--- config.mk ---
export PLATFORM = ihp-sg13g2
export DESIGN_NAME = updown_cmd_scheduler
export DESIGN_NICKNAME = d
export VERILOG_FILES = /design/src/rtl/updown_cmd_scheduler.sv
export SDC_FILE = /design/constraint.sdc
export NUM_CORES = 1
export LEC_CHECK = 0
export ABC_AREA = 1
export BUFFER_PORTS_ARGS = -buffer_cell sg13g2_buf_2
export CAP_MARGIN = 30
export CORE_AREA = 18 18 81 84
export DETAILED_ROUTE_END_ITERATION = 6
export DIE_AREA = 0 0 99 102
export GPL_TIMING_DRIVEN = 0
export PLACE_DENSITY_LB_ADDON = 0.25
export SKIP_LAST_GASP = 1
export SLEW_MARGIN = 20
export SYNTH_ARGS = -nofsm -noshare
export SYNTH_HDL_FRONTEND = slang
export SYNTH_SLANG_ARGS = --single-unit
--- constraint.sdc ---
create_clock -name i_Clk -period 1.3 [get_ports i_Clk]
set_input_delay 0.065 -clock i_Clk [delete_from_list [all_inputs] [get_ports i_Clk]]
set_output_delay 0.065 -clock i_Clk [all_outputs]
set_load 0.02 [all_outputs]
--- src/rtl/updown_cmd_scheduler.sv ---
// updown_cmd_scheduler: turns debounced up/down presses into a buffered stream of count commands
// Ports:
//   i_Clk, i_Rst_L        clock, asynchronous active-low reset
//   i_Up_Sw, i_Dn_Sw      debounced buttons, 0 = pressed
//   o_Cmd_Valid/o_Cmd_Dir command handshake towards the counter (dir 1 = up), i_Cmd_Ready accepts
//   o_Overflow, i_Clr_Ovf sticky dropped-command flag and its synchronous clear
//   o_Rpt_Active          hold-to-repeat engine is repeating
// Build option: define UPDOWN_SCHED_REPEAT_EN to enable the hold-to-repeat engine.
module updown_cmd_scheduler #(
  parameter int FIFO_DEPTH   = 4,
  parameter int REPEAT_DELAY = 12500000,
  parameter int REPEAT_RATE  = 2500000
) (
  input  logic i_Clk,
  input  logic i_Rst_L,
  input  logic i_Up_Sw,
  input  logic i_Dn_Sw,
  output logic o_Cmd_Valid,
  output logic o_Cmd_Dir,
  input  logic i_Cmd_Ready,
  output logic o_Overflow,
  input  logic i_Clr_Ovf,
  output logic o_Rpt_Active
);
  localparam int AW = $clog2(FIFO_DEPTH);
  if (FIFO_DEPTH < 2 || (FIFO_DEPTH & (FIFO_DEPTH - 1)) != 0 || REPEAT_DELAY < 1 || REPEAT_RATE < 1) begin : g_bad_cfg
    $error("updown_cmd_scheduler: invalid parameter set");
  end
  logic up_prev_q, up_prev_d, dn_prev_q, dn_prev_d;
  logic pend_up_q, pend_up_d, pend_dn_q, pend_dn_d;
  logic rr_up_q, rr_up_d, ovf_q, ovf_d;
  logic [FIFO_DEPTH-1:0] mem_q, mem_d;
  logic [AW:0] wr_q, wr_d, rd_q, rd_d, cnt;
  logic press_up, press_dn, tick_up, tick_dn, ev_up, ev_dn, req_up, req_dn;
  logic win_up, win_any, full, pop, push;
  assign press_up = up_prev_q & ~i_Up_Sw;
  assign press_dn = dn_prev_q & ~i_Dn_Sw;
  assign ev_up    = press_up | tick_up;
  assign ev_dn    = press_dn | tick_dn;
  assign req_up   = ev_up | pend_up_q;
  assign req_dn   = ev_dn | pend_dn_q;
  // up wins when alone or when the round-robin pointer names it
  assign win_up   = req_up & (~req_dn | rr_up_q);
  assign win_any  = req_up | req_dn;
  // pointer distance is the occupancy; the extra MSB distinguishes full from empty
  assign cnt         = wr_q - rd_q;
  assign full        = cnt == (AW+1)'(FIFO_DEPTH);
  assign o_Cmd_Valid = cnt != '0;
  assign o_Cmd_Dir   = o_Cmd_Valid & mem_q[rd_q[AW-1:0]];
  assign pop         = o_Cmd_Valid & i_Cmd_Ready;
  assign push        = win_any & (~full | pop);
  assign o_Overflow  = ovf_q;
  always_comb begin
    up_prev_d = i_Up_Sw;
    dn_prev_d = i_Dn_Sw;
    // a requester that loses arbitration is remembered; winners (granted or dropped) clear
    pend_up_d = req_up & ~win_up;
    pend_dn_d = req_dn & win_up;
    rr_up_d   = (req_up & req_dn) ? ~rr_up_q : rr_up_q;
    ovf_d     = (ev_up & pend_up_q) | (ev_dn & pend_dn_q) | (win_any & ~push) | (ovf_q & ~i_Clr_Ovf);
    mem_d     = mem_q;
    if (push) mem_d[wr_q[AW-1:0]] = win_up;
    wr_d      = wr_q + (AW+1)'(push);
    rd_d      = rd_q + (AW+1)'(pop);
  end
  always_ff @(posedge i_Clk or negedge i_Rst_L) begin
    if (!i_Rst_L) begin
      up_prev_q <= 1'b1;
      dn_prev_q <= 1'b1;
      pend_up_q <= 1'b0;
      pend_dn_q <= 1'b0;
      rr_up_q   <= 1'b1;
      ovf_q     <= 1'b0;
      mem_q     <= '0;
      wr_q      <= '0;
      rd_q      <= '0;
    end else begin
      up_prev_q <= up_prev_d;
      dn_prev_q <= dn_prev_d;
      pend_up_q <= pend_up_d;
      pend_dn_q <= pend_dn_d;
      rr_up_q   <= rr_up_d;
      ovf_q     <= ovf_d;
      mem_q     <= mem_d;
      wr_q      <= wr_d;
      rd_q      <= rd_d;
    end
  end
`ifdef UPDOWN_SCHED_REPEAT_EN
  typedef enum logic [1:0] {IDLE, DELAY, REPEAT} rpt_state_e;
  localparam int RMAX = REPEAT_DELAY > REPEAT_RATE ? REPEAT_DELAY : REPEAT_RATE;
  localparam int TW   = RMAX > 1 ? $clog2(RMAX) : 1;
  rpt_state_e state_q, state_d;
  logic owner_up_q, owner_up_d, own_rel, oth_prs;
  logic [TW-1:0] timer_q, timer_d;
  assign own_rel      = owner_up_q ? i_Up_Sw : i_Dn_Sw;
  assign oth_prs      = owner_up_q ? ~i_Dn_Sw : ~i_Up_Sw;
  assign o_Rpt_Active = state_q == REPEAT;
  always_comb begin
    state_d    = state_q;
    owner_up_d = owner_up_q;
    timer_d    = timer_q;
    tick_up    = 1'b0;
    tick_dn    = 1'b0;
    if (state_q == IDLE) begin
      if (press_up & i_Dn_Sw) begin
        state_d    = DELAY;
        owner_up_d = 1'b1;
        timer_d    = '0;
      end else if (press_dn & i_Up_Sw) begin
        state_d    = DELAY;
        owner_up_d = 1'b0;
        timer_d    = '0;
      end
    end else if (own_rel | oth_prs) begin
      state_d = IDLE;
      timer_d = '0;
    end else if (timer_q == (state_q == DELAY ? TW'(REPEAT_DELAY - 1) : TW'(REPEAT_RATE - 1))) begin
      tick_up = owner_up_q;
      tick_dn = ~owner_up_q;
      state_d = REPEAT;
      timer_d = '0;
    end else begin
      timer_d = timer_q + 1'b1;
    end
  end
  always_ff @(posedge i_Clk or negedge i_Rst_L) begin
    if (!i_Rst_L) begin
      state_q    <= IDLE;
      owner_up_q <= 1'b0;
      timer_q    <= '0;
    end else begin
      state_q    <= state_d;
      owner_up_q <= owner_up_d;
      timer_q    <= timer_d;
    end
  end
`else
  assign tick_up      = 1'b0;
  assign tick_dn      = 1'b0;
  assign o_Rpt_Active = 1'b0;
`endif
endmodule

==> report_table.html, run 1 <==
<table>
<tr><th>Metric</th><th>Value</th></tr>
<tr><th colspan="2">Run status</th></tr>
<tr><td>Run status</td><td>completed</td></tr>
<tr><th colspan="2">Clock network</th></tr>
<tr><td>Root Driver</td><td>sg13g2_buf_2</td></tr>
<tr><td>Quantity of gates resized following cts</td><td>0</td></tr>
<tr><td>Count of H-tree levels built during CTS</td><td>2</td></tr>
<tr><td>Number of setup buffers added after CTS</td><td>0</td></tr>
<tr><td>Number of clock sinks seen by CTS</td><td>16</td></tr>
<tr><td>Number of buffers on the longest clock path</td><td>2</td></tr>
<tr><td>Clock latency at the later pin of the worst-skew pair</td><td>about 0.19 ns</td></tr>
<tr><td>TritonCTS clock tree</td><td>built</td></tr>
<tr><td>Number of buffers added by the clock tree synthesis step</td><td>5</td></tr>
<tr><td>Clock slew seen by the registers of the worst setup and hold paths</td><td>~0.050 ns</td></tr>
<tr><th colspan="2">Critical path</th></tr>
<tr><td>Startpoint of the worst setup timing path</td><td>wr_q[1]$_DFF_PN0_</td></tr>
<tr><td>CP Max Fanout</td><td>8</td></tr>
<tr><td>Worst setup endpoint</td><td>o_Cmd_Dir</td></tr>
<tr><td>R2R Path Start</td><td>wr_q[1]$_DFF_PN0_</td></tr>
<tr><td>Worst flop-to-flop path endpoint</td><td>mem_q[3]$_DFFE_PN0P_</td></tr>
<tr><td>Worst setup EP type</td><td>primary output</td></tr>
<tr><td>Data required time of the worst path</td><td>~1.2 ns</td></tr>
<tr><td>Register-to-register setup slack</td><td>0.17 ns</td></tr>
<tr><td>Worst setup path class</td><td>register to primary output</td></tr>
<tr><td>Arrival time of the worst setup path</td><td>1.11 ns</td></tr>
<tr><td>Crit path max-delay cell type</td><td>sg13g2_dfrbpq_1</td></tr>
<tr><td>Depth of the most critical reg-to-reg path</td><td>8</td></tr>
<tr><td>Crit-path cells</td><td>inv_2, nand2_1, nand2_2, inv_2, nand4_1, nand2_1, inv_1, buf_2</td></tr>
<tr><td>CP peak stage delay</td><td>around 0.28 ns</td></tr>
<tr><td>Type of origin of the critical path</td><td>register</td></tr>
<tr><th colspan="2">STA</th></tr>
<tr><td>Final setup vio count</td><td>0</td></tr>
<tr><td>Worst hold slack after final layout</td><td>~0.050 ns</td></tr>
<tr><td>Relative slew slack</td><td>around 91%</td></tr>
<tr><td>Part of the cycle the worst path needs</td><td>90.13%</td></tr>
<tr><td>Final Max Tran Viols</td><td>0</td></tr>
<tr><td>Final critical path time including I/O delays and setup</td><td>1.172 ns</td></tr>
<tr><td>Aggregate negative setup slack</td><td>0 ns</td></tr>
<tr><td>Slew at the pin closest to its max-slew limit</td><td>roughly 0.23 ns</td></tr>
<tr><td>Hold Violations, Final</td><td>0</td></tr>
<tr><td>Number of max-fanout violations in the final report</td><td>0</td></tr>
<tr><td>Skew final</td><td>roughly 0.0051 ns</td></tr>
<tr><td>Fmax achieved</td><td>approximately 850 MHz</td></tr>
<tr><td>Unrepaired setup endpoints after global routing</td><td>no</td></tr>
<tr><th colspan="2">Finish</th></tr>
<tr><td>Sequential Area</td><td>783.8 um^2</td></tr>
<tr><td>Final core occ</td><td>a little over two fifths</td></tr>
<tr><td>Fraction of final layout cells sized beyond drive strength 1</td><td>about 25%</td></tr>
<tr><td>Antenna cell count</td><td>0</td></tr>
<tr><td>Final net count</td><td>roughly 130</td></tr>
<tr><td>Number of fill cells</td><td>253</td></tr>
<tr><td>Relative area change from synthesis to final layout</td><td>10.50%</td></tr>
<tr><td>Area occupied by multi-input gates</td><td>611.5 um^2</td></tr>
<tr><th colspan="2">Route</th></tr>
<tr><td>Initial detailed-routing violation count</td><td>33</td></tr>
<tr><td>Remaining DRCs</td><td>0</td></tr>
<tr><td>Via count</td><td>645</td></tr>
<tr><td>Detailed-route wire length per cell</td><td>~19 um</td></tr>
<tr><td>Post-DRT Antenna Nets</td><td>0</td></tr>
<tr><td>Routed vias/inst</td><td>5.513</td></tr>
<tr><td>Post-Route WL</td><td>about 2300 um</td></tr>
<tr><td>Number of iterations in the first detailed-routing pass</td><td>4</td></tr>
<tr><td>Routed Metal4 length</td><td>28 um</td></tr>
<tr><td>WL Metal2</td><td>1244 um</td></tr>
<tr><td>Wire length on Metal3</td><td>988 um</td></tr>
<tr><th colspan="2">Synth</th></tr>
<tr><td>Nets in the synthesized netlist</td><td>106</td></tr>
<tr><td>Mean instance size in the synthesized netlist</td><td>15.73 um^2</td></tr>
<tr><td>Sequential fraction of the synthesis area</td><td>49.83%</td></tr>
<tr><td>Number of warnings reported in the yosys synthesis log</td><td>1</td></tr>
<tr><td>Netlist Area Pre-Place</td><td>approximately 1600 um^2</td></tr>
<tr><td>#FFs+latches synth</td><td>16</td></tr>
<tr><td>Cell variety after synth</td><td>20</td></tr>
<tr><td>Number of standard cells after synthesis</td><td>100</td></tr>
<tr><th colspan="2">Floorplanning</th></tr>
<tr><td>Tap cells</td><td>0</td></tr>
<tr><td>Full die area</td><td>approximately 10000 um^2</td></tr>
<tr><td>Number of ports placed on the die boundary</td><td>10</td></tr>
<tr><td>Area of the core</td><td>4010 um^2</td></tr>
<tr><td>Starting density of the core</td><td>39.23%</td></tr>
<tr><td>Die Span X</td><td>99 um</td></tr>
<tr><td>Row count</td><td>17</td></tr>
<tr><td>Y dimension of the die</td><td>between 100 and 150 um</td></tr>
<tr><th colspan="2">Pwr</th></tr>
<tr><td>Static leakage</td><td>148.5 nW</td></tr>
<tr><td>Areal power density over the cells</td><td>1090 nW/um^2</td></tr>
<tr><td>Maximum ir drop on the vdd rail</td><td>5.103 mV</td></tr>
<tr><th colspan="2">Global routing</th></tr>
<tr><td>Vias in the first global route</td><td>659</td></tr>
<tr><td>Wire length of the first global-routing pass</td><td>3852 um</td></tr>
<tr><td>Maximum number of pins on one net before global-route repair</td><td>9</td></tr>
<tr><td>Total Routing Usage GR</td><td>3.713%</td></tr>
<tr><td>Total congestion overflow</td><td>0</td></tr>
<tr><td>Initial antenna violation count</td><td>0</td></tr>
<tr><th colspan="2">Min path</th></tr>
<tr><td>Hold WC Path Type</td><td>input pin to asynchronous set/reset pin</td></tr>
<tr><th colspan="2">Placed design</th></tr>
<tr><td>Half-perimeter wire length after detailed placement</td><td>between 1500 and 2000 um</td></tr>
<tr><td>Quantity of I/O buffers inserted on ports</td><td>8</td></tr>
<tr><td>Weighted congestion at the end of routability-driven global placement</td><td>0.4635</td></tr>
<tr><th colspan="2">Job</th></tr>
<tr><td>Count of maximum capacitance violations</td><td>0</td></tr>
</table>
cells in the final DEF (no fill, tap or decap), types with 5 or more instances in the layout:
cell | Yosys | layout
sg13g2_nand2_2 | 7 | 7
sg13g2_nand2_1 | 18 | 18
sg13g2_inv_1 | 13 | 13
sg13g2_a21oi_1 | 5 | 5
sg13g2_buf_2 | 0 | 13
sg13g2_xnor2_1 | 6 | 6
sg13g2_nand4_1 | 11 | 11
sg13g2_dfrbpq_1 | 16 | 16
cell type report:
type                    instances  area share [%]
inverters                      18           6.785
clock buffers                   5           2.610
tie cells                       1          0.4175
multi-input cells              63           35.18
plain buffers                   2           3.027
flip-flops and latches         16           45.09
repair buffers                 12           6.889
what timing repair did:
item | CTS | global route
endpoints found under the setup margin | 0 | 0
endpoints found under the hold margin | 0 | 2
hold buffers | 0 | 2
per-layer routing:
metal / vias to the layer above / track usage, % / part of all wire (%)
Metal5: - / 0 / 0
Metal3: 4 / 5.574 / 44
Metal4: 0 / 0 / 1.2
Metal1: 367 / - / -
Metal2: 274 / 9.685 / 55
where the power goes:
group	switching [W]	internal, W
registers	0.000106	0.000918
clock network	0.000104	0.0000759
logic	0.000396	0.000294
metrics by stage:
stage / power (W) / instance area [um^2] / instances / setup WS, ns
5_1_grt: 0.002029 / 1738 / 117 / 0.007870
4_1_cts: 0.001906 / 1706 / 115 / 0.1223
2_1_floorplan: 0.001558 / 1573 / 100 / 0.2027
3_3_place_gp: 0.001705 / 1646 / 108 / 0.2332
3_5_place_dp: 0.001723 / 1660 / 110 / 0.2090
6_report: 0.001895 / 1738 / 117 / 0.1283
sequential cells by signal, indices dropped and copies added, names as in the netlist:
name / cells
wr_q: 3
rd_q: 3
up_prev_q: 1
pend_dn_q: 1
dn_prev_q: 1
o_Overflow: 1
rr_up_q: 1
pend_up_q: 1
mem_q: 4
worst min-delay path by stage:
stage / startpoint / end / slack (ns) / cells past startpoint
after floorplan: i_Dn_Sw / dn_prev_q$_DFF_PN1_ / 0.13 / 1
after global placement: i_Dn_Sw / dn_prev_q$_DFF_PN1_ / 0.20 / 2
after detailed placement: i_Dn_Sw / dn_prev_q$_DFF_PN1_ / 0.20 / 2
after CTS: i_Dn_Sw / dn_prev_q$_DFF_PN1_ / 0.0001 / 2
after global routing: i_Rst_L / wr_q[0]$_DFF_PN0_ / 0.03 / 1
final: i_Rst_L / wr_q[0]$_DFF_PN0_ / 0.05 / 1
worst max-delay path: cells and delay by family, from the launching register on:
kind,cells,cell delay (ns)
flip-flops,1,0.28
AND/OR/NAND/NOR,4,0.38
buffers and inverters,4,0.25
cell families (layout without fill, tap and decap cells):
| group | after synthesis | after routing | share of synthesized area, % |
|---|---|---|---|
| AO/OA/AOI/OAI | 9 | 9 | 5.536 |
| other | 1 | 1 | 0.4614 |
| flip-flops | 16 | 16 | 49.83 |
| XOR/XNOR | 6 | 6 | 5.536 |
| buffers and inverters | 20 | 37 | 10.84 |
| AND/OR/NAND/NOR | 48 | 48 | 27.80 |
Yosys cell counts:
library cell / n / area, um^2
sg13g2_nand2_1: 18 / 130.6
sg13g2_dfrbpq_1: 16 / 783.8
sg13g2_inv_1: 13 / 70.76
sg13g2_nand4_1: 11 / 119.8
sg13g2_nand2_2: 7 / 76.20
sg13g2_xnor2_1: 6 / 87.09
sg13g2_a21oi_1: 5 / 45.36
sg13g2_inv_2: 4 / 29.03
sg13g2_nand3_1: 4 / 36.29
sg13g2_nor2_1: 4 / 29.03
sg13g2_o21ai_1: 3 / 27.22
sg13g2_a21oi_2: 1 / 14.52
sg13g2_buf_1: 1 / 7.258
sg13g2_buf_16: 1 / 45.36
sg13g2_inv_8: 1 / 18.14
sg13g2_nand2b_1: 1 / 9.072
sg13g2_nor2_2: 1 / 10.89
sg13g2_nor2b_1: 1 / 9.072
sg13g2_nor3_2: 1 / 16.33
sg13g2_tielo: 1 / 7.258
Power figures use the tool's default switching activity.
==> run 2: changes to the inputs <==
- ABC_AREA: 1 -> not set
- CTS_BUF_LIST: not set -> sg13g2_buf_16
==> run 2 against run 1 <==
Net effect:
- via count is 26% lower
- synthesized cell count is 33% lower
- sequential share of layout area up 0.52 points
- first-iteration DRC count grew 15%
- maximum frequency is 5.8% higher
- final area shrank 1.1%
- area after synthesis decreased by 11%
- core utilization is 0.50 points lower
- clock skew decreased by 0.0043 ns
- flip-flop and latch count stayed put
- setup slack better by 0.064 ns
- critical path type is now register to register
- highest routed layer is now Metal3
==> report_table.html, run 2 <==
<table>
<tr><th>Metric</th><th>Value</th></tr>
<tr><th colspan="2">Pwr</th></tr>
<tr><td>Maximum ir drop on the vdd rail</td><td>11.35 mV</td></tr>
<tr><td>Static leakage</td><td>153.8 nW</td></tr>
<tr><td>Areal power density over the cells</td><td>around 1300 nW/um^2</td></tr>
<tr><th colspan="2">Route</th></tr>
<tr><td>Routed Metal4 length</td><td>0 um</td></tr>
<tr><td>Wire length on Metal3</td><td>between 900 and 1000 um</td></tr>
<tr><td>Initial detailed-routing violation count</td><td>38</td></tr>
<tr><td>Post-DRT Antenna Nets</td><td>0</td></tr>
<tr><td>WL Metal2</td><td>1010 um</td></tr>
<tr><td>Detailed-route wire length per cell</td><td>23.32 um</td></tr>
<tr><td>Post-Route WL</td><td>1912 um</td></tr>
<tr><td>Via count</td><td>475</td></tr>
<tr><td>Remaining DRCs</td><td>0</td></tr>
<tr><td>Number of iterations in the first detailed-routing pass</td><td>3</td></tr>
<tr><td>Routed vias/inst</td><td>5.793</td></tr>
<tr><th colspan="2">Placed design</th></tr>
<tr><td>Weighted congestion at the end of routability-driven global placement</td><td>0.4702</td></tr>
<tr><td>Quantity of I/O buffers inserted on ports</td><td>8</td></tr>
<tr><td>Half-perimeter wire length after detailed placement</td><td>1415 um</td></tr>
<tr><td>Cell count after placement</td><td>77</td></tr>
<tr><th colspan="2">Synth</th></tr>
<tr><td>Mean instance size in the synthesized netlist</td><td>approximately 21 um^2</td></tr>
<tr><td>Number of standard cells after synthesis</td><td>67</td></tr>
<tr><td>Sequential fraction of the synthesis area</td><td>around 56%</td></tr>
<tr><td>Cell type contributing the most total cell area after synthesis</td><td>sg13g2_dfrbpq_1</td></tr>
<tr><td>List of most frequent post-synthesis cells</td><td>sg13g2_dfrbpq_1 (16), sg13g2_nor2_1 (7), sg13g2_xnor2_1 (7)</td></tr>
<tr><td>Cell variety after synth</td><td>23</td></tr>
<tr><td>Number of warnings reported in the yosys synthesis log</td><td>1</td></tr>
<tr><td>Flip-flop cell with the highest count after synthesis</td><td>sg13g2_dfrbpq_1</td></tr>
<tr><td>Cell types with the largest area share after synthesis</td><td>sg13g2_dfrbpq_1 (56%), sg13g2_xnor2_1 (7.2%), sg13g2_mux2_1 (5.2%)</td></tr>
<tr><td>Nets in the synthesized netlist</td><td>73</td></tr>
<tr><td>Netlist Area Pre-Place</td><td>1404 um^2</td></tr>
<tr><td>Share of the synthesized area in the top cell type</td><td>55.82%</td></tr>
<tr><td>Top-count cell post-synth</td><td>sg13g2_dfrbpq_1</td></tr>
<tr><td>#FFs+latches synth</td><td>16</td></tr>
<tr><th colspan="2">Global routing</th></tr>
<tr><td>Initial antenna violation count</td><td>0</td></tr>
<tr><td>Total congestion overflow</td><td>0</td></tr>
<tr><td>Vias in the first global route</td><td>approximately 530</td></tr>
<tr><td>Wire length of the first global-routing pass</td><td>3211 um</td></tr>
<tr><td>Total Routing Usage GR</td><td>3.212%</td></tr>
<tr><td>Maximum number of pins on one net before global-route repair</td><td>9</td></tr>
<tr><th colspan="2">Floorplanning</th></tr>
<tr><td>Y dimension of the die</td><td>roughly 100 um</td></tr>
<tr><td>Die Span X</td><td>99 um</td></tr>
<tr><td>Starting density of the core</td><td>around a third</td></tr>
<tr><td>Tap cells</td><td>0</td></tr>
<tr><td>Number of ports placed on the die boundary</td><td>10</td></tr>
<tr><td>Area of the core</td><td>~4000 um^2</td></tr>
<tr><td>Full die area</td><td>slightly above 10000 um^2</td></tr>
<tr><td>Row count</td><td>17</td></tr>
<tr><th colspan="2">Clock network</th></tr>
<tr><td>TritonCTS clock tree</td><td>built</td></tr>
<tr><td>Number of buffers on the longest clock path</td><td>2</td></tr>
<tr><td>Number of buffers added by the clock tree synthesis step</td><td>5</td></tr>
<tr><td>Number of clock sinks seen by CTS</td><td>16</td></tr>
<tr><td>Hold-fix buffers, CTS</td><td>0</td></tr>
<tr><td>Clock latency at the later pin of the worst-skew pair</td><td>0.13 ns</td></tr>
<tr><td>Number of setup buffers added after CTS</td><td>0</td></tr>
<tr><td>Count of H-tree levels built during CTS</td><td>2</td></tr>
<tr><td>Clock slew seen by the registers of the worst setup and hold paths</td><td>0.02 ns</td></tr>
<tr><td>Quantity of gates resized following cts</td><td>0</td></tr>
<tr><td>Root Driver</td><td>sg13g2_buf_16</td></tr>
<tr><th colspan="2">Critical path</th></tr>
<tr><td>Type of origin of the critical path</td><td>register</td></tr>
<tr><td>CP Max Fanout</td><td>8</td></tr>
<tr><td>Data required time of the worst path</td><td>1.31 ns</td></tr>
<tr><td>Worst setup EP type</td><td>register</td></tr>
<tr><td>WP buf/inv</td><td>0</td></tr>
<tr><td>Cell family contributing the most delay on the critical path</td><td>simple AND/OR/NAND/NOR gates</td></tr>
<tr><td>Crit. path cell count</td><td>4</td></tr>
<tr><td>Worst setup path class</td><td>register to register</td></tr>
<tr><td>Crit-path cells</td><td>xor2_1, nor4_2, nor4_1, mux2_1</td></tr>
<tr><td>Depth of the most critical reg-to-reg path</td><td>4</td></tr>
<tr><td>CP peak stage delay</td><td>0.34 ns</td></tr>
<tr><td>Arrival time of the worst setup path</td><td>approximately 1.1 ns</td></tr>
<tr><td>Crit path max-delay cell type</td><td>sg13g2_nor4_2</td></tr>
<tr><th colspan="2">STA</th></tr>
<tr><td>Part of the cycle the worst path needs</td><td>85.19%</td></tr>
<tr><td>Final Max Tran Viols</td><td>0</td></tr>
<tr><td>Fmax achieved</td><td>approximately 900 MHz</td></tr>
<tr><td>Aggregate negative setup slack</td><td>0 ns</td></tr>
<tr><td>Unrepaired setup endpoints after global routing</td><td>no</td></tr>
<tr><td>Relative slew slack</td><td>about 86%</td></tr>
<tr><td>Skew final</td><td>~0.00086 ns</td></tr>
<tr><td>Final setup vio count</td><td>0</td></tr>
<tr><td>Final critical path time including I/O delays and setup</td><td>1.107 ns</td></tr>
<tr><td>Number of max-fanout violations in the final report</td><td>0</td></tr>
<tr><td>Hold Violations, Final</td><td>0</td></tr>
<tr><td>Slew at the pin closest to its max-slew limit</td><td>0.3523 ns</td></tr>
<tr><th colspan="2">Min path</th></tr>
<tr><td>Hold WC Path Type</td><td>input pin to register</td></tr>
<tr><td>Hold Crit Depth</td><td>2</td></tr>
<tr><th colspan="2">Finish</th></tr>
<tr><td>Largest registers</td><td>mem_q x4, rd_q x3, wr_q x3</td></tr>
<tr><td>Largest register FFs</td><td>4</td></tr>
<tr><td>Number of fill cells</td><td>245</td></tr>
<tr><td>Fraction of final layout cells sized beyond drive strength 1</td><td>between 20% and 30%</td></tr>
<tr><td>Antenna cell count</td><td>0</td></tr>
<tr><td>Final net count</td><td>90</td></tr>
<tr><td>Top reg by flops</td><td>mem_q</td></tr>
<tr><td>Final cell count without fillers</td><td>82</td></tr>
<tr><td>Most frequent cells in the layout</td><td>sg13g2_dfrbpq_1 (16), sg13g2_buf_2 (8), sg13g2_xnor2_1 (7), sg13g2_nor2_1 (7)</td></tr>
<tr><td>Most common cell after layout, fill and taps aside</td><td>sg13g2_dfrbpq_1</td></tr>
<tr><td>Relative area change from synthesis to final layout</td><td>22.35%</td></tr>
<tr><th colspan="2">Run status</th></tr>
<tr><td>Run status</td><td>completed</td></tr>
<tr><th colspan="2">Job</th></tr>
<tr><td>Count of maximum capacitance violations</td><td>0</td></tr>
</table>
run 2: cell count changes after synthesis, sizes merged, moves of 3 or more:
| cell | before | now |
|---|---|---|
| mux2 | 0 | 4 |
| nand2 | 25 | 1 |
| nand3 | 4 | 1 |
| a21oi | 6 | 1 |
| xor2 | 0 | 4 |
| inv | 18 | 5 |
| nor4 | 0 | 6 |
| nand4 | 11 | 1 |
run 2: routing by layer:
metal   GRT usage [%]  up-vias  share of wire [%]
Metal1              -      270                  -
Metal2          8.181      205                 53
Metal3          4.980        0                 47
Metal4              0        0                  0
Metal5              0        -                  0
run 2: cells by family after synthesis:
group,share of synthesized area (%)
mux,7.881
xor+xnor,11.37
buf+inv,4.134
other cells,0.5168
simple gates,17.57
compound gates,2.711
flops,55.82
run 2: report_power, final:
part | switching [W] | internal [W] | total [W]
Clock | 0.000175 | 0.000558 | 0.000733
Combinational | 0.000234 | 0.000289 | 0.000523
Sequential | 0.0000898 | 0.000912 | 0.00100
run 2: through the flow:
step	area [um^2]	setup WS, ns	power [W]	hold slack, ns	utilization (%)
global placement	1477	0.2242	0.001524	0.1829	36.83
floorplan	1404	0.3275	0.001414	0.1158	-
CTS	1718	0.1992	0.002284	0.04320	42.85
global route	1718	0.09484	0.002376	0.04077	42.85
finish	1718	0.1925	0.002258	0.04732	42.85
detailed placement	1491	0.2051	0.001537	0.1849	37.19
run 2: path summary, 6_finish.rpt:
kind	slack, ns	to	startpoint
max	0.19	mem_q[1]$_DFFE_PN0P_	rd_q[1]$_DFF_PN0_
min	0.05	up_prev_q$_DFF_PN1_	i_Up_Sw
max in group asynchronous	0.92	up_prev_q$_DFF_PN1_	i_Rst_L
max reg2reg	0.19	mem_q[1]$_DFFE_PN0P_	rd_q[1]$_DFF_PN0_
min reg2reg	0.28	wr_q[2]$_DFF_PN0_	wr_q[2]$_DFF_PN0_
min in group asynchronous	0.36	mem_q[1]$_DFFE_PN0P_	i_Rst_L
run 2: layout make-up:
class / count / area [um^2] / share of cell area [%]
plain buffers: 2 / 30.84 / 1.795
flip-flops and latches: 16 / 783.8 / 45.62
inverters: 5 / 27.22 / 1.584
multi-input cells: 43 / 555.2 / 32.31
repair buffers: 10 / 87.09 / 5.069
tie cells: 1 / 7.258 / 0.4224
clock buffers: 5 / 226.8 / 13.20
==> run 3: changes to the inputs <==
- CTS_BUF_LIST: sg13g2_buf_16 -> sg13g2_buf_4
==> run 3 against run 2 <==
Net effect:
- highest routed layer is now Metal4
- via count rose by 4.2%
- clock power fell by 66%
- flip-flop and latch count did not move
- final area fell by 7.1%
- clock skew rose by 0.0017 ns
- global-route usage barely moved
==> report_table.html, run 3 (synthesized netlist as in run 2, its figures left out) <==
<table>
<tr><th>Metric</th><th>Value</th></tr>
<tr><th colspan="2">Run status</th></tr>
<tr><td>Run status</td><td>completed</td></tr>
<tr><th colspan="2">Route</th></tr>
<tr><td>Initial detailed-routing violation count</td><td>41</td></tr>
<tr><td>Wire length on Metal3</td><td>885 um</td></tr>
<tr><td>Routed Metal4 length</td><td>15 um</td></tr>
<tr><td>Routed vias/inst</td><td>5.893</td></tr>
<tr><td>Detailed-route wire length per cell</td><td>22.67 um</td></tr>
<tr><td>Remaining DRCs</td><td>0</td></tr>
<tr><td>Post-Route WL</td><td>1904 um</td></tr>
<tr><td>Number of iterations in the first detailed-routing pass</td><td>4</td></tr>
<tr><td>WL Metal2</td><td>1002 um</td></tr>
<tr><td>Post-DRT Antenna Nets</td><td>0</td></tr>
<tr><td>Via count</td><td>495</td></tr>
<tr><th colspan="2">Floorplanning</th></tr>
<tr><td>Area of the core</td><td>approximately 4000 um^2</td></tr>
<tr><td>Starting density of the core</td><td>35.02%</td></tr>
<tr><td>Number of ports placed on the die boundary</td><td>10</td></tr>
<tr><td>Y dimension of the die</td><td>102 um</td></tr>
<tr><td>Full die area</td><td>10100 um^2</td></tr>
<tr><td>Row count</td><td>17</td></tr>
<tr><td>Die Span X</td><td>99 um</td></tr>
<tr><td>Tap cells</td><td>0</td></tr>
<tr><th colspan="2">Critical path</th></tr>
<tr><td>CP Max Fanout</td><td>6</td></tr>
<tr><td>Worst setup path class</td><td>input pin to register</td></tr>
<tr><td>Arrival time of the worst setup path</td><td>about 1.2 ns</td></tr>
<tr><td>Worst setup EP type</td><td>register</td></tr>
<tr><td>Data required time of the worst path</td><td>1.37 ns</td></tr>
<tr><td>Register-to-register setup slack</td><td>0.19 ns</td></tr>
<tr><td>Type of origin of the critical path</td><td>input pin</td></tr>
<tr><th colspan="2">STA</th></tr>
<tr><td>Skew final</td><td>approximately 0.0025 ns</td></tr>
<tr><td>Unrepaired setup endpoints after global routing</td><td>no</td></tr>
<tr><td>Slew at the pin closest to its max-slew limit</td><td>0.3529 ns</td></tr>
<tr><td>Final critical path time including I/O delays and setup</td><td>around 1.1 ns</td></tr>
<tr><td>Number of max-fanout violations in the final report</td><td>0</td></tr>
<tr><td>Relative slew slack</td><td>~86%</td></tr>
<tr><td>Final Max Tran Viols</td><td>0</td></tr>
<tr><td>Hold Violations, Final</td><td>0</td></tr>
<tr><td>Aggregate negative setup slack</td><td>0 ns</td></tr>
<tr><td>Final setup vio count</td><td>0</td></tr>
<tr><td>Fmax achieved</td><td>883.6 MHz</td></tr>
<tr><td>Part of the cycle the worst path needs</td><td>about 87%</td></tr>
<tr><th colspan="2">Finish</th></tr>
<tr><td>Final net count</td><td>92</td></tr>
<tr><td>Largest registers</td><td>mem_q x4, rd_q x3, wr_q x3</td></tr>
<tr><td>Most common cell after layout, fill and taps aside</td><td>sg13g2_dfrbpq_1</td></tr>
<tr><td>Number of fill cells</td><td>249</td></tr>
<tr><td>Largest register FFs</td><td>4</td></tr>
<tr><td>Relative area change from synthesis to final layout</td><td>13.69%</td></tr>
<tr><td>Most frequent cells in the layout</td><td>sg13g2_dfrbpq_1 (16), sg13g2_buf_2 (8), sg13g2_xnor2_1 (7), sg13g2_nor2_1 (7)</td></tr>
<tr><td>Top reg by flops</td><td>mem_q</td></tr>
<tr><td>Antenna cell count</td><td>0</td></tr>
<tr><td>Fraction of final layout cells sized beyond drive strength 1</td><td>20.24%</td></tr>
<tr><td>Final core occ</td><td>39.82%</td></tr>
<tr><th colspan="2">Pwr</th></tr>
<tr><td>Internal Dissipation</td><td>roughly 0.0013 W</td></tr>
<tr><td>Switching share of total power</td><td>24.48%</td></tr>
<tr><td>Areal power density over the cells</td><td>1113 nW/um^2</td></tr>
<tr><td>NetSw</td><td>0.0004351 W</td></tr>
<tr><td>Static leakage</td><td>between 150 and 200 nW</td></tr>
<tr><td>Combinational share of power</td><td>29.7%</td></tr>
<tr><td>Power share of the sequential group</td><td>56.2%</td></tr>
<tr><td>Clock power share</td><td>14.1%</td></tr>
<tr><td>Maximum ir drop on the vdd rail</td><td>9.552 mV</td></tr>
<tr><th colspan="2">Job</th></tr>
<tr><td>Count of maximum capacitance violations</td><td>0</td></tr>
<tr><th colspan="2">Placed design</th></tr>
<tr><td>Half-perimeter wire length after detailed placement</td><td>about 1400 um</td></tr>
<tr><td>Weighted congestion at the end of routability-driven global placement</td><td>~0.47</td></tr>
<tr><td>Quantity of I/O buffers inserted on ports</td><td>8</td></tr>
<tr><th colspan="2">Global routing</th></tr>
<tr><td>Total Routing Usage GR</td><td>3.171%</td></tr>
<tr><td>Total congestion overflow</td><td>0</td></tr>
<tr><td>Wire length of the first global-routing pass</td><td>3211 um</td></tr>
<tr><td>Initial antenna violation count</td><td>0</td></tr>
<tr><td>Maximum number of pins on one net before global-route repair</td><td>9</td></tr>
<tr><td>Vias in the first global route</td><td>537</td></tr>
<tr><th colspan="2">Clock network</th></tr>
<tr><td>Clock slew seen by the registers of the worst setup and hold paths</td><td>0.04 ns</td></tr>
<tr><td>Count of H-tree levels built during CTS</td><td>2</td></tr>
<tr><td>Root Driver</td><td>sg13g2_buf_4</td></tr>
<tr><td>TritonCTS clock tree</td><td>built</td></tr>
<tr><td>Number of buffers on the longest clock path</td><td>2</td></tr>
<tr><td>Clock latency at the later pin of the worst-skew pair</td><td>0.18 ns</td></tr>
<tr><td>Number of buffers added by the clock tree synthesis step</td><td>5</td></tr>
<tr><td>Number of clock sinks seen by CTS</td><td>16</td></tr>
<tr><th colspan="2">Min path</th></tr>
<tr><td>Hold WC Path Type</td><td>input pin to register</td></tr>
</table>
run 3: changes by cell type in the layout (fill, tap and decap cells not counted), sizes merged:
cell,before,now
dlygate4sd3,0,2
run 3: final cells by class:
class                      instances  area [um^2]  share of cell area, %
clock buffer                       5        72.58                  4.545
tie                                1        7.258                 0.4545
inverter                           5        27.22                  1.705
buffer                             2        30.84                  1.932
sequential                        16        783.8                  49.09
timing repair buffer              12        119.8                  7.500
multi-input combinational         43        555.2                  34.77
run 3: what timing repair did:
action	CTS	global route
hold endpoints to repair	2	0
setup buffers	0	0
resized for setup	0	0
hold buffers	2	0
run 3: through the flow:
step | instance area (um^2) | instances | hold slack (ns) | power [W] | setup slack (ns)
finish | 1597 | 84 | 0.09709 | 0.001777 | 0.1683
global route | 1597 | 84 | 0.09474 | 0.001890 | 0.09266
CTS | 1597 | 84 | 0.09575 | 0.001800 | 0.1624
detailed placement | 1491 | 77 | 0.1849 | 0.001537 | 0.2051
global placement | 1477 | 75 | 0.1829 | 0.001524 | 0.2242
floorplan | 1404 | 67 | 0.1158 | 0.001414 | 0.3275
run 3: worst paths after layout:
path	start	endpoint	cells past startpoint
setup / recovery	i_Dn_Sw	mem_q[1]$_DFFE_PN0P_	6
hold reg to reg	wr_q[2]$_DFF_PN0_	wr_q[2]$_DFF_PN0_	1
hold / removal	i_Cmd_Ready	rd_q[0]$_DFF_PN0_	3
min in group asynchronous	i_Rst_L	mem_q[1]$_DFFE_PN0P_	2
setup reg to reg	rd_q[1]$_DFF_PN0_	mem_q[1]$_DFFE_PN0P_	4
max in group asynchronous	i_Rst_L	up_prev_q$_DFF_PN1_	2
run 3: power groups by stage:
stage	sequential [W]	combinational, W	clock (W)
final	0.000999	0.000527	0.000251
after global routing	0.00102	0.000585	0.000286
after CTS	0.00100	0.000536	0.000262
after detailed placement	0.00101	0.000528	0
after global placement	0.00101	0.000518	0
after floorplan	0.000991	0.000423	0
run 3: critical path: stages:
cell,delay [ns]
sg13g2_dlygate4sd3_1,0.36
sg13g2_buf_2,0.08
sg13g2_nor2_1,0.18
sg13g2_nor4_2,0.12
sg13g2_nor4_1,0.20
sg13g2_mux2_1,0.21
run 3: metal layers:
metal / global-route usage [%] / part of all wire [%] / vias up
Metal1: - / - / 275
Metal2: 7.569 / 53 / 214
Metal4: 0 / 0.79 / 0
Metal5: 0 / 0 / -
Metal3: 5.314 / 46 / 6
